### src/rtl/decode_alloc_credit.sv
// Decode-stage allocation gate: ROB / store-buffer credit counters with a
// readyn delay line and a reserve margin covering grants still in flight.
module decode_alloc_credit #(
    parameter int unsigned ROB_DEPTH    = 16,
    parameter int unsigned SB_DEPTH     = 8,
    parameter int unsigned ALLOC_WIDTH  = 2,
    parameter int unsigned COMMIT_WIDTH = 2,
    parameter int unsigned RETIRE_WIDTH = 1,
    parameter int unsigned GRANT_DELAY  = 2,
    parameter int unsigned RESERVE      = ALLOC_WIDTH * (GRANT_DELAY + 1)
) (
    input  logic                                  clk,
    input  logic                                  reset,
    input  logic                                  snoop_hit,
    input  logic                                  bco_valid,
    input  logic                                  alloc_valid,
    input  logic [$clog2(ALLOC_WIDTH+1)-1:0]      alloc_cnt,
    input  logic [$clog2(ALLOC_WIDTH+1)-1:0]      alloc_store_cnt,
    input  logic [$clog2(COMMIT_WIDTH+1)-1:0]     commit_cnt,
    input  logic [$clog2(COMMIT_WIDTH+1)-1:0]     commit_store_cnt,
    input  logic [$clog2(RETIRE_WIDTH+1)-1:0]     sb_retire_cnt,
    input  logic                                  i_readyn,
    output logic                                  o_readyn,
    output logic                                  alloc_grant,
    output logic [$clog2(ROB_DEPTH+1)-1:0]        rob_free,
    output logic [$clog2(SB_DEPTH+1)-1:0]         sb_free,
    output logic                                  err_underflow
);

    localparam int unsigned ROBW = $clog2(ROB_DEPTH + 1);
    localparam int unsigned SBW  = $clog2(SB_DEPTH + 1);
    localparam int unsigned XW   = 16;
    localparam logic [XW-1:0] ROB_X = XW'(ROB_DEPTH);
    localparam logic [XW-1:0] SB_X  = XW'(SB_DEPTH);
    localparam logic [XW-1:0] RES_X = XW'(RESERVE);

    logic [ROBW-1:0]        rob_cnt;
    logic [SBW-1:0]         sb_spec_cnt;
    logic [SBW-1:0]         sb_cmt_cnt;
    logic [GRANT_DELAY-1:0] dly;

    logic            flush, s_readyn, fits;
    logic [XW-1:0]   rob_x, sb_used, rob_free_x, sb_free_x;
    logic [XW-1:0]   rob_sum, spec_sum, cmt_sum;
    logic [XW-1:0]   rob_next, spec_next, cmt_next;
    logic            rob_uf, spec_uf, cmt_uf;

    // Free-credit view, gating and net next-state arithmetic
    always_comb begin
        flush      = snoop_hit | bco_valid;
        rob_x      = XW'(rob_cnt);
        sb_used    = XW'(sb_spec_cnt) + XW'(sb_cmt_cnt);
        rob_free_x = (rob_x > ROB_X) ? '0 : ROB_X - rob_x;
        sb_free_x  = (sb_used > SB_X) ? '0 : SB_X - sb_used;
        rob_free   = ROBW'(rob_free_x);
        sb_free    = SBW'(sb_free_x);

        s_readyn    = (rob_free_x < RES_X) | (sb_free_x < RES_X) | i_readyn;
        fits        = (rob_free_x >= XW'(alloc_cnt)) & (sb_free_x >= XW'(alloc_store_cnt));
        alloc_grant = alloc_valid & ~dly[GRANT_DELAY-1] & fits & ~flush & ~reset;

        // Subtract after adding the same-cycle allocation; saturate at zero
        rob_sum   = rob_x + (alloc_grant ? XW'(alloc_cnt) : '0);
        spec_sum  = XW'(sb_spec_cnt) + (alloc_grant ? XW'(alloc_store_cnt) : '0);
        cmt_sum   = XW'(sb_cmt_cnt) + XW'(commit_store_cnt);
        rob_uf    = rob_sum < XW'(commit_cnt);
        spec_uf   = spec_sum < XW'(commit_store_cnt);
        cmt_uf    = cmt_sum < XW'(sb_retire_cnt);
        rob_next  = rob_uf  ? '0 : rob_sum  - XW'(commit_cnt);
        spec_next = spec_uf ? '0 : spec_sum - XW'(commit_store_cnt);
        cmt_next  = cmt_uf  ? '0 : cmt_sum  - XW'(sb_retire_cnt);
    end

    assign o_readyn = s_readyn;

    always_ff @(posedge clk or posedge reset) begin
        if (reset) begin
            rob_cnt       <= '0;
            sb_spec_cnt   <= '0;
            sb_cmt_cnt    <= '0;
            dly           <= '0;
            err_underflow <= 1'b0;
        end else begin
            if (snoop_hit) begin
                dly <= '1;
            end else begin
                dly[0] <= s_readyn;
                for (int i = 1; i < int'(GRANT_DELAY); i++) begin
                    dly[i] <= dly[i-1];
                end
            end
            // Committed stores survive a flush; speculative state does not
            rob_cnt       <= flush ? '0 : ROBW'(rob_next);
            sb_spec_cnt   <= flush ? '0 : SBW'(spec_next);
            sb_cmt_cnt    <= SBW'(cmt_next);
            err_underflow <= err_underflow | rob_uf | spec_uf | cmt_uf;
        end
    end

endmodule

### config.mk
export PLATFORM = asap7
export DESIGN_NAME = decode_alloc_credit
export DESIGN_NICKNAME = d
export VERILOG_FILES = /design/src/rtl/decode_alloc_credit.sv
export SDC_FILE = /design/constraint.sdc
export NUM_CORES = 1
export LEC_CHECK = 0
export ABC_AREA = 1
export BUFFER_PORTS_ARGS = -buffer_cell BUFx2_ASAP7_75t_R
export CORE_ASPECT_RATIO = 1.4
export CORE_MARGIN = 1
export CORE_UTILIZATION = 52
export CORNER = WC
export DETAILED_ROUTE_END_ITERATION = 16
export PLACE_DENSITY = 0.78
export SLEW_MARGIN = 20
export SYNTH_ARGS = -nofsm -noshare
export SYNTH_HDL_FRONTEND = slang
export SYNTH_SLANG_ARGS = --single-unit
export TNS_END_PERCENT = 10
### constraint.sdc
# times in ps, capacitances in fF
create_clock -name clk -period 920 [get_ports clk]
set_input_delay 184 -clock clk [delete_from_list [all_inputs] [get_ports clk]]
set_output_delay 184 -clock clk [all_outputs]
set_load 0.5 [all_outputs]
==> results of run 1 <==
## synth_stat cells, drive strengths merged
master | n | area [um^2]
AND4 | 1 | 0.102
OA21 | 1 | 0.102
INV | 38 | 1.75
OR3 | 3 | 0.262
FA | 6 | 1.22
TIEHI | 1 | 0.0437
NOR2 | 21 | 2.01
AOI21 | 12 | 1.40
OA211 | 1 | 0.117
BUF | 4 | 0.408
OR4 | 2 | 0.204
DFFASRHQN | 16 | 6.07
NAND3 | 7 | 1.12
AND3 | 5 | 0.437
XOR2 | 5 | 0.802
OAI21 | 14 | 1.63
OR2 | 3 | 0.262
AND2 | 7 | 0.612
XNOR2 | 5 | 0.816
NAND2 | 13 | 1.20
AO21 | 8 | 0.700
NOR3 | 4 | 0.642
MAJ | 1 | 0.131
## layer usage
layer  GRT usage, %  vias to the layer above  part of all wire (%)
M1                -                      643                     -
M2             13.0                      854                    33
M3             13.9                       66                    53
M4             1.56                       15                   9.7
M5             1.84                        0                   3.3
M6                0                        0                     0
M7                0                        -                     0
## critical path, cell delays in order (launching register included)
cell	delay, ps
DFFASRHQNx1	114
NOR2x2	26
FAx1	88
NAND2x1	48
AOI21x1	26
OAI21x1	52
OAI21x1	27
NAND2x1	34
AOI21x1	48
NAND3x2	45
FAx1	71
INVx1	32
FAx1	45
INVx1	33
NAND3x1	35
NOR2x1	25
OR3x1	65
AOI21x1	26
## state kept, by name, summed over array words and instances (netlist names)
register,flops
rob_cnt,5
sb_cmt_cnt,4
err_underflow,1
dly,2
sb_spec_cnt,4
## cells by family after synthesis
family,after synthesis,share of synthesized area (%)
adder cells (fa/ha/maj),7,6.15
flip-flops,16,27.5
XOR/XNOR,10,7.34
buffers and inverters,42,9.79
other,1,0.198
AND/OR/NAND/NOR,66,31.1
AO/OA/AOI/OAI,36,17.9
## power groups by stage
stage,logic [mW],registers (mW),clock network [mW]
2_1_floorplan,0.0521,0.0204,0
3_3_place_gp,0.0649,0.0195,0
3_5_place_dp,0.0653,0.0196,0
4_1_cts,0.0655,0.0192,0.0105
5_1_grt,0.0690,0.0194,0.0108
6_report,0.0655,0.0192,0.0103
## layout by cell type (no fill, tap or decap), types with 6 or more instances in the layout
cell type	netlist	layout
TIEHIx1	1	16
AOI21x1	12	12
NAND2x1	12	12
NAND3x1	7	6
FAx1	6	6
AO21x1	8	8
NOR2x1	18	18
DFFASRHQNx1	16	16
BUFx2	2	48
INVx1	35	35
OAI21x1	14	14
AND2x2	7	7
## worst max-delay path by stage
stage              startpoint    endpoint  cells past startpoint
6_report        sb_cmt_cnt[0]  rob_cnt[3]                     17
3_3_place_gp   sb_spec_cnt[0]  rob_cnt[3]                     17
4_1_cts         sb_cmt_cnt[0]  rob_cnt[3]                     17
2_1_floorplan   sb_cmt_cnt[0]  rob_cnt[0]                     18
3_5_place_dp    sb_cmt_cnt[0]  rob_cnt[3]                     17
5_1_grt         sb_cmt_cnt[0]  rob_cnt[3]                     17
## area by class of cell
cell class | count | area (um^2) | share of cell area [%]
Multi-Input combinational cell | 119 | 13.9 | 50.2
Sequential cell | 16 | 6.07 | 21.9
Timing Repair Buffer | 45 | 3.28 | 11.8
Inverter | 38 | 1.75 | 6.31
Tap cell | 56 | 1.63 | 5.89
Tie cell | 16 | 0.700 | 2.52
Clock buffer | 4 | 0.394 | 1.42
## per-stage QoR
step                      util, %  hold WS (ps)
after floorplan                 -          71.5
after global placement       64.7          76.1
after detailed placement     64.7          78.5
after CTS                    65.8          78.2
after global routing         67.3          79.0
final                        67.3          78.3
## timing repair
action | in CTS | in global routing
setup buffers | 1 | 8
pin swaps | 2 | 12
endpoints found under the hold margin | 0 | 0
setup endpoints to repair | 3 | 6
==> metrics.cfg, run 1 <==
[outcome]
run_status=complete, no violations

[placement]
pre_cts_slack_ps=-0.0601
portBuffers=26
placed_cells=281
dpl.hpwl_um=325
gp_congestion=0.522
place_area_um2=26.7

[routing]
wl_per_cell_um=1.23
drt-initial-drc-count=3
dr_wl_m3_um=193
drt-m2-wl_um=121
vias=1578
wl_um=362
viasPerCell=5.37
dr.pass1.iters=4
ant_nets=0
dr_wl_m4_um=35
drc_errors=0

[worst_setup_path]
path_class=register to register
critPathLaunchType=register
reg2reg_depth=17
crit_arrival_ps=907
timing.rr.start=sb_cmt_cnt[0]
cp.required_ps=954
critPathCaptureType=register
r2r-end=rob_cnt[3]
crit_fanout=6
ff2ff_setup_slack_ps=47

[clock_network]
clock-root-buffer=BUFx2
cts_sinks=16
h-tree-depth=1
clkTransAtPathRegs_ps=43
clk_latency_ps=63
cts.repair.resized=0
numCtsBuffers=3
holdBufCountCts=0
clockBufferDepth=2
cts_tree=built

[global_route]
track_usage_pct=6.30
grt.overflow.total=0
grt_start_max_net_pins=17
grt_pass1_vias=1550
grt_pass1_wl_um=629

[worst_hold_path]
hold_depth=1
whs_endpoint=dly[1]
hold_class=register to register
hp-start=dly[0]

[logic_synthesis]
syn-cell-area_um2=22.0
synth-seq-area-share_pct=27.5
synth-seq-cells=16
avgSynthCellArea_um2=0.124
ys_types=30
yosysWarnings=1
netlist_instances=178

[cells_and_area]
fin_nets=260
syn2layout_area_growth_pct=25.8
num_antenna_cells=0
stdcell_count=294
design_area_um2=27.7
drive_above_1_share_pct=33.2
fill_cells=246

[sta]
hold_viol=0
fin_crit_sh_pct=94.9
fin_crit_ps=873
tightest_slew_ps=107
fmax_mhz=1150
finalMaxSlewViolations=0
worst_slack_ps=47.2
fin_skew_ps=5.60
final.setup.tns_ps=0
relSlewSlack_pct=66.5
finalSetupViolCount=0

[die]
design.die.area_um2=72.8
fp.coreArea_um2=41.2
die_w_um=7.50
rows=28
fp.dieH_um=9.70
ios=27
start_util_pct=53.5

[power_and_ir_drop]
p_switching_mw=0.0423
p_comb_share_pct=69.0
p_leak_nw=281
p_clk_share_pct=10.8
ir_worst_vdd_mv=2.50
sw_frac_of_total_pct=44.6
pwr-share-seq_pct=20.2
internal_power_mw=0.0523
power_mw=0.0950
power_density_nw_per_um2=3420

[flow_run]
drv_cap=0

(Power assumes the default switching activity.)
==> inputs of run 2 (changes only) <==
--- a/config.mk
+++ b/config.mk
@@ -12,7 +12,7 @@
 export CORE_UTILIZATION = 52
 export CORNER = WC
 export DETAILED_ROUTE_END_ITERATION = 16
-export PLACE_DENSITY = 0.78
+export PLACE_DENSITY = 0.9
 export SLEW_MARGIN = 20
 export SYNTH_ARGS = -nofsm -noshare
 export SYNTH_HDL_FRONTEND = slang
==> run 2 against run 1 <==
Effect of this change:
- via count down 0.76%
- worst setup slack worse by 24 ps
- sequential power about the same
- flip-flop and latch count unchanged
- clock skew up 0.49 ps
==> metrics.cfg, run 2 (synthesis gave the netlist of run 1 again) <==
[routing]
drt-m2-wl_um=117  ; -3.3%
dr_wl_m4_um=22  ; -37%
drt-initial-drc-count=16  ; +13
dr_wl_m3_um=219  ; +13%
wl_um=378  ; +4.4%
drc_errors=0  ; unchanged
vias=1566  ; -0.76%
dr.pass1.iters=2  ; -2
viasPerCell=5.36  ; about the same
ant_nets=0  ; unchanged
wl_per_cell_um=1.29  ; +5.1%

[clock_network]
clock-root-buffer=BUFx2
h-tree-depth=1  ; unchanged
clkTransAtPathRegs_ps=46  ; +3 ps
numCtsBuffers=3  ; unchanged
clockBufferDepth=2  ; unchanged
cts_sinks=16  ; unchanged
clk_latency_ps=65  ; +2 ps
cts_tree=built

[power_and_ir_drop]
p_leak_nw=282  ; +0.25%
internal_power_mw=0.0534  ; +2.0%
p_clk_share_pct=10.9  ; about the same
ir_worst_vdd_mv=2.25  ; -9.9%
sw_frac_of_total_pct=44.8  ; +0.17 points
p_comb_share_pct=69.1  ; about the same
pwr-share-seq_pct=20.0  ; -0.2 points
power_density_nw_per_um2=3510  ; +2.4%
p_switching_mw=0.0435  ; +2.7%

[cells_and_area]
seqCellArea_um2=6.07  ; unchanged
multiInputGateArea_um2=14.0  ; +0.42%
utilization_pct=67.1  ; -0.11 points
mostFrequentLayoutCell=BUFx2
fin_nets=258  ; -0.77%
top_register=rob_cnt
largest_register_ffs=5  ; unchanged
stdcell_count=292  ; -0.68%
syn2layout_area_growth_pct=25.6
largest_registers=rob_cnt (5), sb_cmt_cnt (4), sb_spec_cnt (4)
fill_cells=222  ; -9.8%
num_antenna_cells=0  ; unchanged
drive_above_1_share_pct=33.1  ; -0.14 points
layout_common_cells=BUFx2, INVx1, NOR2x1

[sta]
finalMaxSlewViolations=0  ; unchanged
hold_ws_ps=72.2  ; -6.09 ps
hold_viol=0  ; unchanged
relSlewSlack_pct=66.2  ; -0.35 points
tightest_slew_ps=108  ; +1.12 ps
fmax_mhz=1120  ; -2.6%
fin_crit_ps=896  ; +23.6 ps
finalSetupViolCount=0  ; unchanged
worst_slack_ps=23.6  ; -23.6 ps
fin_skew_ps=6.08  ; +0.486 ps
fin_crit_sh_pct=97.4  ; +2.6 points
final.setup.tns_ps=0  ; unchanged

[global_route]
track_usage_pct=6.43  ; +0.13 points
grt_pass1_wl_um=629  ; unchanged
grt.overflow.total=0  ; unchanged
grt_start_max_net_pins=17  ; unchanged
grt_pass1_vias=1544  ; -0.39%

[worst_setup_path]
cp.required_ps=956  ; +2 ps
ff2ff_setup_slack_ps=24  ; -24 ps
crit_arrival_ps=933  ; +26 ps
critPathCaptureType=register
crit_fanout=5  ; -1
path_class=register to register
critPathLaunchType=register

[worst_hold_path]
hold_class=register to register

[die]
fp.coreArea_um2=41.2  ; unchanged
design.die.area_um2=72.8  ; unchanged
rows=28  ; unchanged
ios=27  ; unchanged
start_util_pct=53.5  ; unchanged
die_w_um=7.50  ; unchanged
fp.dieH_um=9.70  ; unchanged

[placement]
placed_cells=277  ; -1.4%
dpl.hpwl_um=322  ; -0.86%
portBuffers=26  ; unchanged
pre_cts_slack_ps=-25.5  ; -25.4 ps
gp_congestion=0.491  ; -5.8%

[flow_run]
drv_cap=0  ; unchanged

[outcome]
run_status=complete, no violations

==> run 2: power groups by stage <==
| stage | logic [mW] | clock network [mW] | registers, mW |
|---|---|---|---|
| 3_5_place_dp | 0.0648 | 0 | 0.0198 |
| 4_1_cts | 0.0658 | 0.0105 | 0.0194 |
| 5_1_grt | 0.0711 | 0.0111 | 0.0197 |
| 6_report | 0.0671 | 0.0106 | 0.0194 |
| 3_3_place_gp | 0.0641 | 0 | 0.0197 |
| 2_1_floorplan | 0.0521 | 0 | 0.0204 |
==> run 2: worst max-delay path, stage by stage (launching register included) <==
cell and delay, ps:
DFFASRHQNx1 109, NOR2x2 32, FAx1 86, BUFx3 40, NAND2x2 20, AOI21x1 22
OAI21x1 49, OAI21x1 27, NAND2x1 31, AOI21x1 43, NAND2x1 42, FAx1 81
INVx1 34, FAx1 46, INVx1 33, NAND3x1 45, NOR2x1 34, OR3x1 66
AOI21x1 27
==> run 2: final cells by class <==
cell class / count / area share [%]
repair buffers: 43 / 11.5
well taps: 56 / 5.90
inverters: 38 / 6.32
tie cells: 16 / 2.53
multi-input cells: 119 / 50.4
flip-flops and latches: 16 / 21.9
clock buffers: 4 / 1.42
==> run 2: metal layers <==
metal	share of wire, %	track usage (%)
M7	0	0
M6	0	0
M5	5.0	2.84
M4	5.8	1.06
M3	58	15.1
M2	31	11.8
==> run 2: through the flow <==
step / instance area [um^2] / power, mW
finish: 27.7 / 0.0971
global route: 27.7 / 0.102
CTS: 27.0 / 0.0957
detailed placement: 26.4 / 0.0846
global placement: 26.4 / 0.0838
floorplan: 22.8 / 0.0725
==> run 2: final timing paths <==
path	startpoint	endpoint	cells past startpoint
min in group asynchronous	reset	rob_cnt[3]	3
worst min register to register	dly[0]	dly[1]	1
max in group asynchronous	reset	sb_spec_cnt[0]	3
worst min-delay path	dly[0]	dly[1]	1
worst max register to register	sb_cmt_cnt[0]	rob_cnt[3]	18
worst max-delay path	sb_cmt_cnt[0]	rob_cnt[3]	18
==> run 2: timing repair <==
action,in CTS,in global routing
gates resized for setup,0,2
setup buffers,3,8
setup endpoints to repair,6,6
pin swaps,2,16
hold buffers,0,0
==> inputs of run 3 (changes only) <==
--- a/config.mk
+++ b/config.mk
@@ -12,7 +12,9 @@
 export CORE_UTILIZATION = 52
 export CORNER = WC
 export DETAILED_ROUTE_END_ITERATION = 16
+export GPL_ROUTABILITY_DRIVEN = 0
 export PLACE_DENSITY = 0.9
+export REMOVE_ABC_BUFFERS = 1
 export SLEW_MARGIN = 20
 export SYNTH_ARGS = -nofsm -noshare
 export SYNTH_HDL_FRONTEND = slang
==> run 3 against run 2 <==
Effect of this change:
- combinational power decreased by 2%
- worst setup slack better by 11 ps
- first-iteration DRC count increased by 75%
- highest routed layer unchanged
- flip-flop and latch count unchanged
- count of clock-buffer cells in the layout is the same
- clock skew fell by 0.33 ps
- register-to-register slack better by 11 ps
==> metrics.cfg, run 3 (synthesis gave the netlist of run 1 again) <==
[routing]
wl_um=354  ; -6.3%
drc_errors=0  ; unchanged
ant_nets=0  ; unchanged
drt-initial-drc-count=28  ; +12
dr.pass1.iters=3  ; +1
wl_per_cell_um=1.22  ; -5.7%
vias=1572  ; +0.38%
viasPerCell=5.42  ; +1.1%

[worst_setup_path]
crit_chain=NOR2x2 > FAx1 > NAND2x1 > AOI21x1 > OAI21x1 > OAI21x1 > NAND2x1 > AOI21x1 > NAND3x1 > FAx1 > INVx1 > FAx1 > INVx1 > NAND3x1 > NOR2x1 > OR3x1 > AOI21x1
crit_arrival_ps=921  ; -11 ps
critPathCaptureType=register
critPathLaunch=sb_cmt_cnt[0]
cp.required_ps=956  ; about the same
path_class=register to register
timing.rr.start=sb_cmt_cnt[0]
cpPeakStageDelay_ps=114  ; +5 ps
slowest_stage=DFFASRHQNx1
crit_fanout=5  ; unchanged
critPathLaunchType=register

[outcome]
run_status=complete, no violations

[power_and_ir_drop]
power_density_nw_per_um2=3490  ; -0.60%
p_leak_nw=275  ; -2.3%
ir_worst_vdd_mv=1.87  ; -17%

[clock_network]
clk_latency_ps=65  ; about the same
clkTransAtPathRegs_ps=44  ; -2 ps
numCtsBuffers=3  ; unchanged
h-tree-depth=1  ; unchanged
clock-root-buffer=BUFx2
cts_tree=built
clockBufferDepth=2  ; unchanged
cts_sinks=16  ; unchanged

[global_route]
grt_pass1_vias=1518  ; -1.7%
grt.overflow.total=0  ; unchanged
track_usage_pct=6.01  ; -0.42 points
grt_start_max_net_pins=17  ; unchanged
grt_pass1_wl_um=592  ; -5.9%

[die]
rows=28  ; unchanged
start_util_pct=53.5  ; unchanged
die_w_um=7.50  ; unchanged
ios=27  ; unchanged
fp.coreArea_um2=41.2  ; unchanged
design.die.area_um2=72.8  ; unchanged
fp.dieH_um=9.70  ; unchanged

[cells_and_area]
design_area_um2=27.3  ; -1.4%
fin_nets=256  ; -0.78%
num_antenna_cells=0  ; unchanged
top_register=rob_cnt
largest_register_ffs=5  ; unchanged
mostFrequentLayoutCell=BUFx2
fill_cells=224  ; +0.90%
utilization_pct=66.2  ; -0.92 points
largest_registers=rob_cnt (5), sb_cmt_cnt (4), sb_spec_cnt (4)
layout_common_cells=BUFx2, INVx1, NOR2x1
drive_above_1_share_pct=31.6  ; -1.4 points
syn2layout_area_growth_pct=23.9

[sta]
relSlewSlack_pct=66.8  ; +0.62 points
finalMaxSlewViolations=0  ; unchanged
finalSetupViolCount=0  ; unchanged
hold_viol=0  ; unchanged
fin_crit_ps=885  ; -11.2 ps
fmax_mhz=1130  ; +1.3%
fin_skew_ps=5.76  ; -0.327 ps
tightest_slew_ps=106  ; -1.97 ps
fin_crit_sh_pct=96.2  ; -1.2 points

[placement]
portBuffers=26  ; unchanged
place_area_um2=26.5  ; +0.33%
dpl.hpwl_um=321  ; -0.34%

[flow_run]
drv_cap=0  ; unchanged

[worst_hold_path]
hold_class=register to register
hp-start=dly[0]

[run 3: cell count changes in the layout (fill, tap and decap cells not counted)]
cell and delta:
BUFx3 -3, BUFx2 +1, NAND2x1 +1, NAND2x2 -1, NAND3x1 +1, NAND3x2 -1
[run 3: area by class of cell]
class                   instances  area (um^2)  area share, %
multi-input cells             119         13.8           50.5
flip-flops and latches         16         6.07           22.2
repair buffers                 41         2.99           10.9
inverters                      38         1.75           6.41
well taps                      56         1.63           5.98
tie cells                      16        0.700           2.56
clock buffers                   4        0.394           1.44
[run 3: where the power goes]
part / internal [mW] / switching, mW
registers: 0.0164 / 0.00284
logic: 0.0303 / 0.0350
clock network: 0.00546 / 0.00499
total: 0.0521 / 0.0428
[run 3: worst max-delay path: cells and delay by family (launching register included)]
kind                       cells  cell delay [ps]
buffers and inverters          2               66
and+or+nand+nor                7              293
DFF                            1              114
adders and majority gates      3              218
AOI/OAI and AO/OA              5              163
[run 3: per-layer routing]
metal	track usage [%]	wire length [um]	vias to the layer above
M6	0	0	0
M1	-	-	636
M5	2.73	17	0
M4	0.947	23	18
M2	11.2	110	846
M7	0	0	-
M3	14.0	203	72
[run 3: per-stage QoR]
stage          total power [mW]  setup slack [ps]  cells  TNS, ps  hold WS [ps]
2_1_floorplan            0.0724             -25.5    189    -84.5          71.5
3_3_place_gp             0.0844              33.1    280        0          73.3
3_5_place_dp             0.0853              15.1    280        0          73.5
4_1_cts                  0.0955              8.43    284        0          73.2
5_1_grt                  0.0995             -1.36    290    -1.36          76.0
6_report                 0.0952              34.8    290        0          72.9
[run 3: path summary, 6_finish.rpt]
path                            slack, ps             end  depth (start not counted)
worst max-delay path                   35      rob_cnt[3]                         17
worst min-delay path                   73          dly[1]                          1
worst max register to register         35      rob_cnt[3]                         17
worst min register to register         73          dly[1]                          1
max in group asynchronous             719  sb_spec_cnt[1]                          3
min in group asynchronous             164          dly[1]                          3
[run 3: timing repair]
action	CTS	global route
endpoints found under the setup margin	0	6
endpoints found under the hold margin	0	0
hold buffers	0	0
setup buffers	0	6
gates resized for setup	0	0
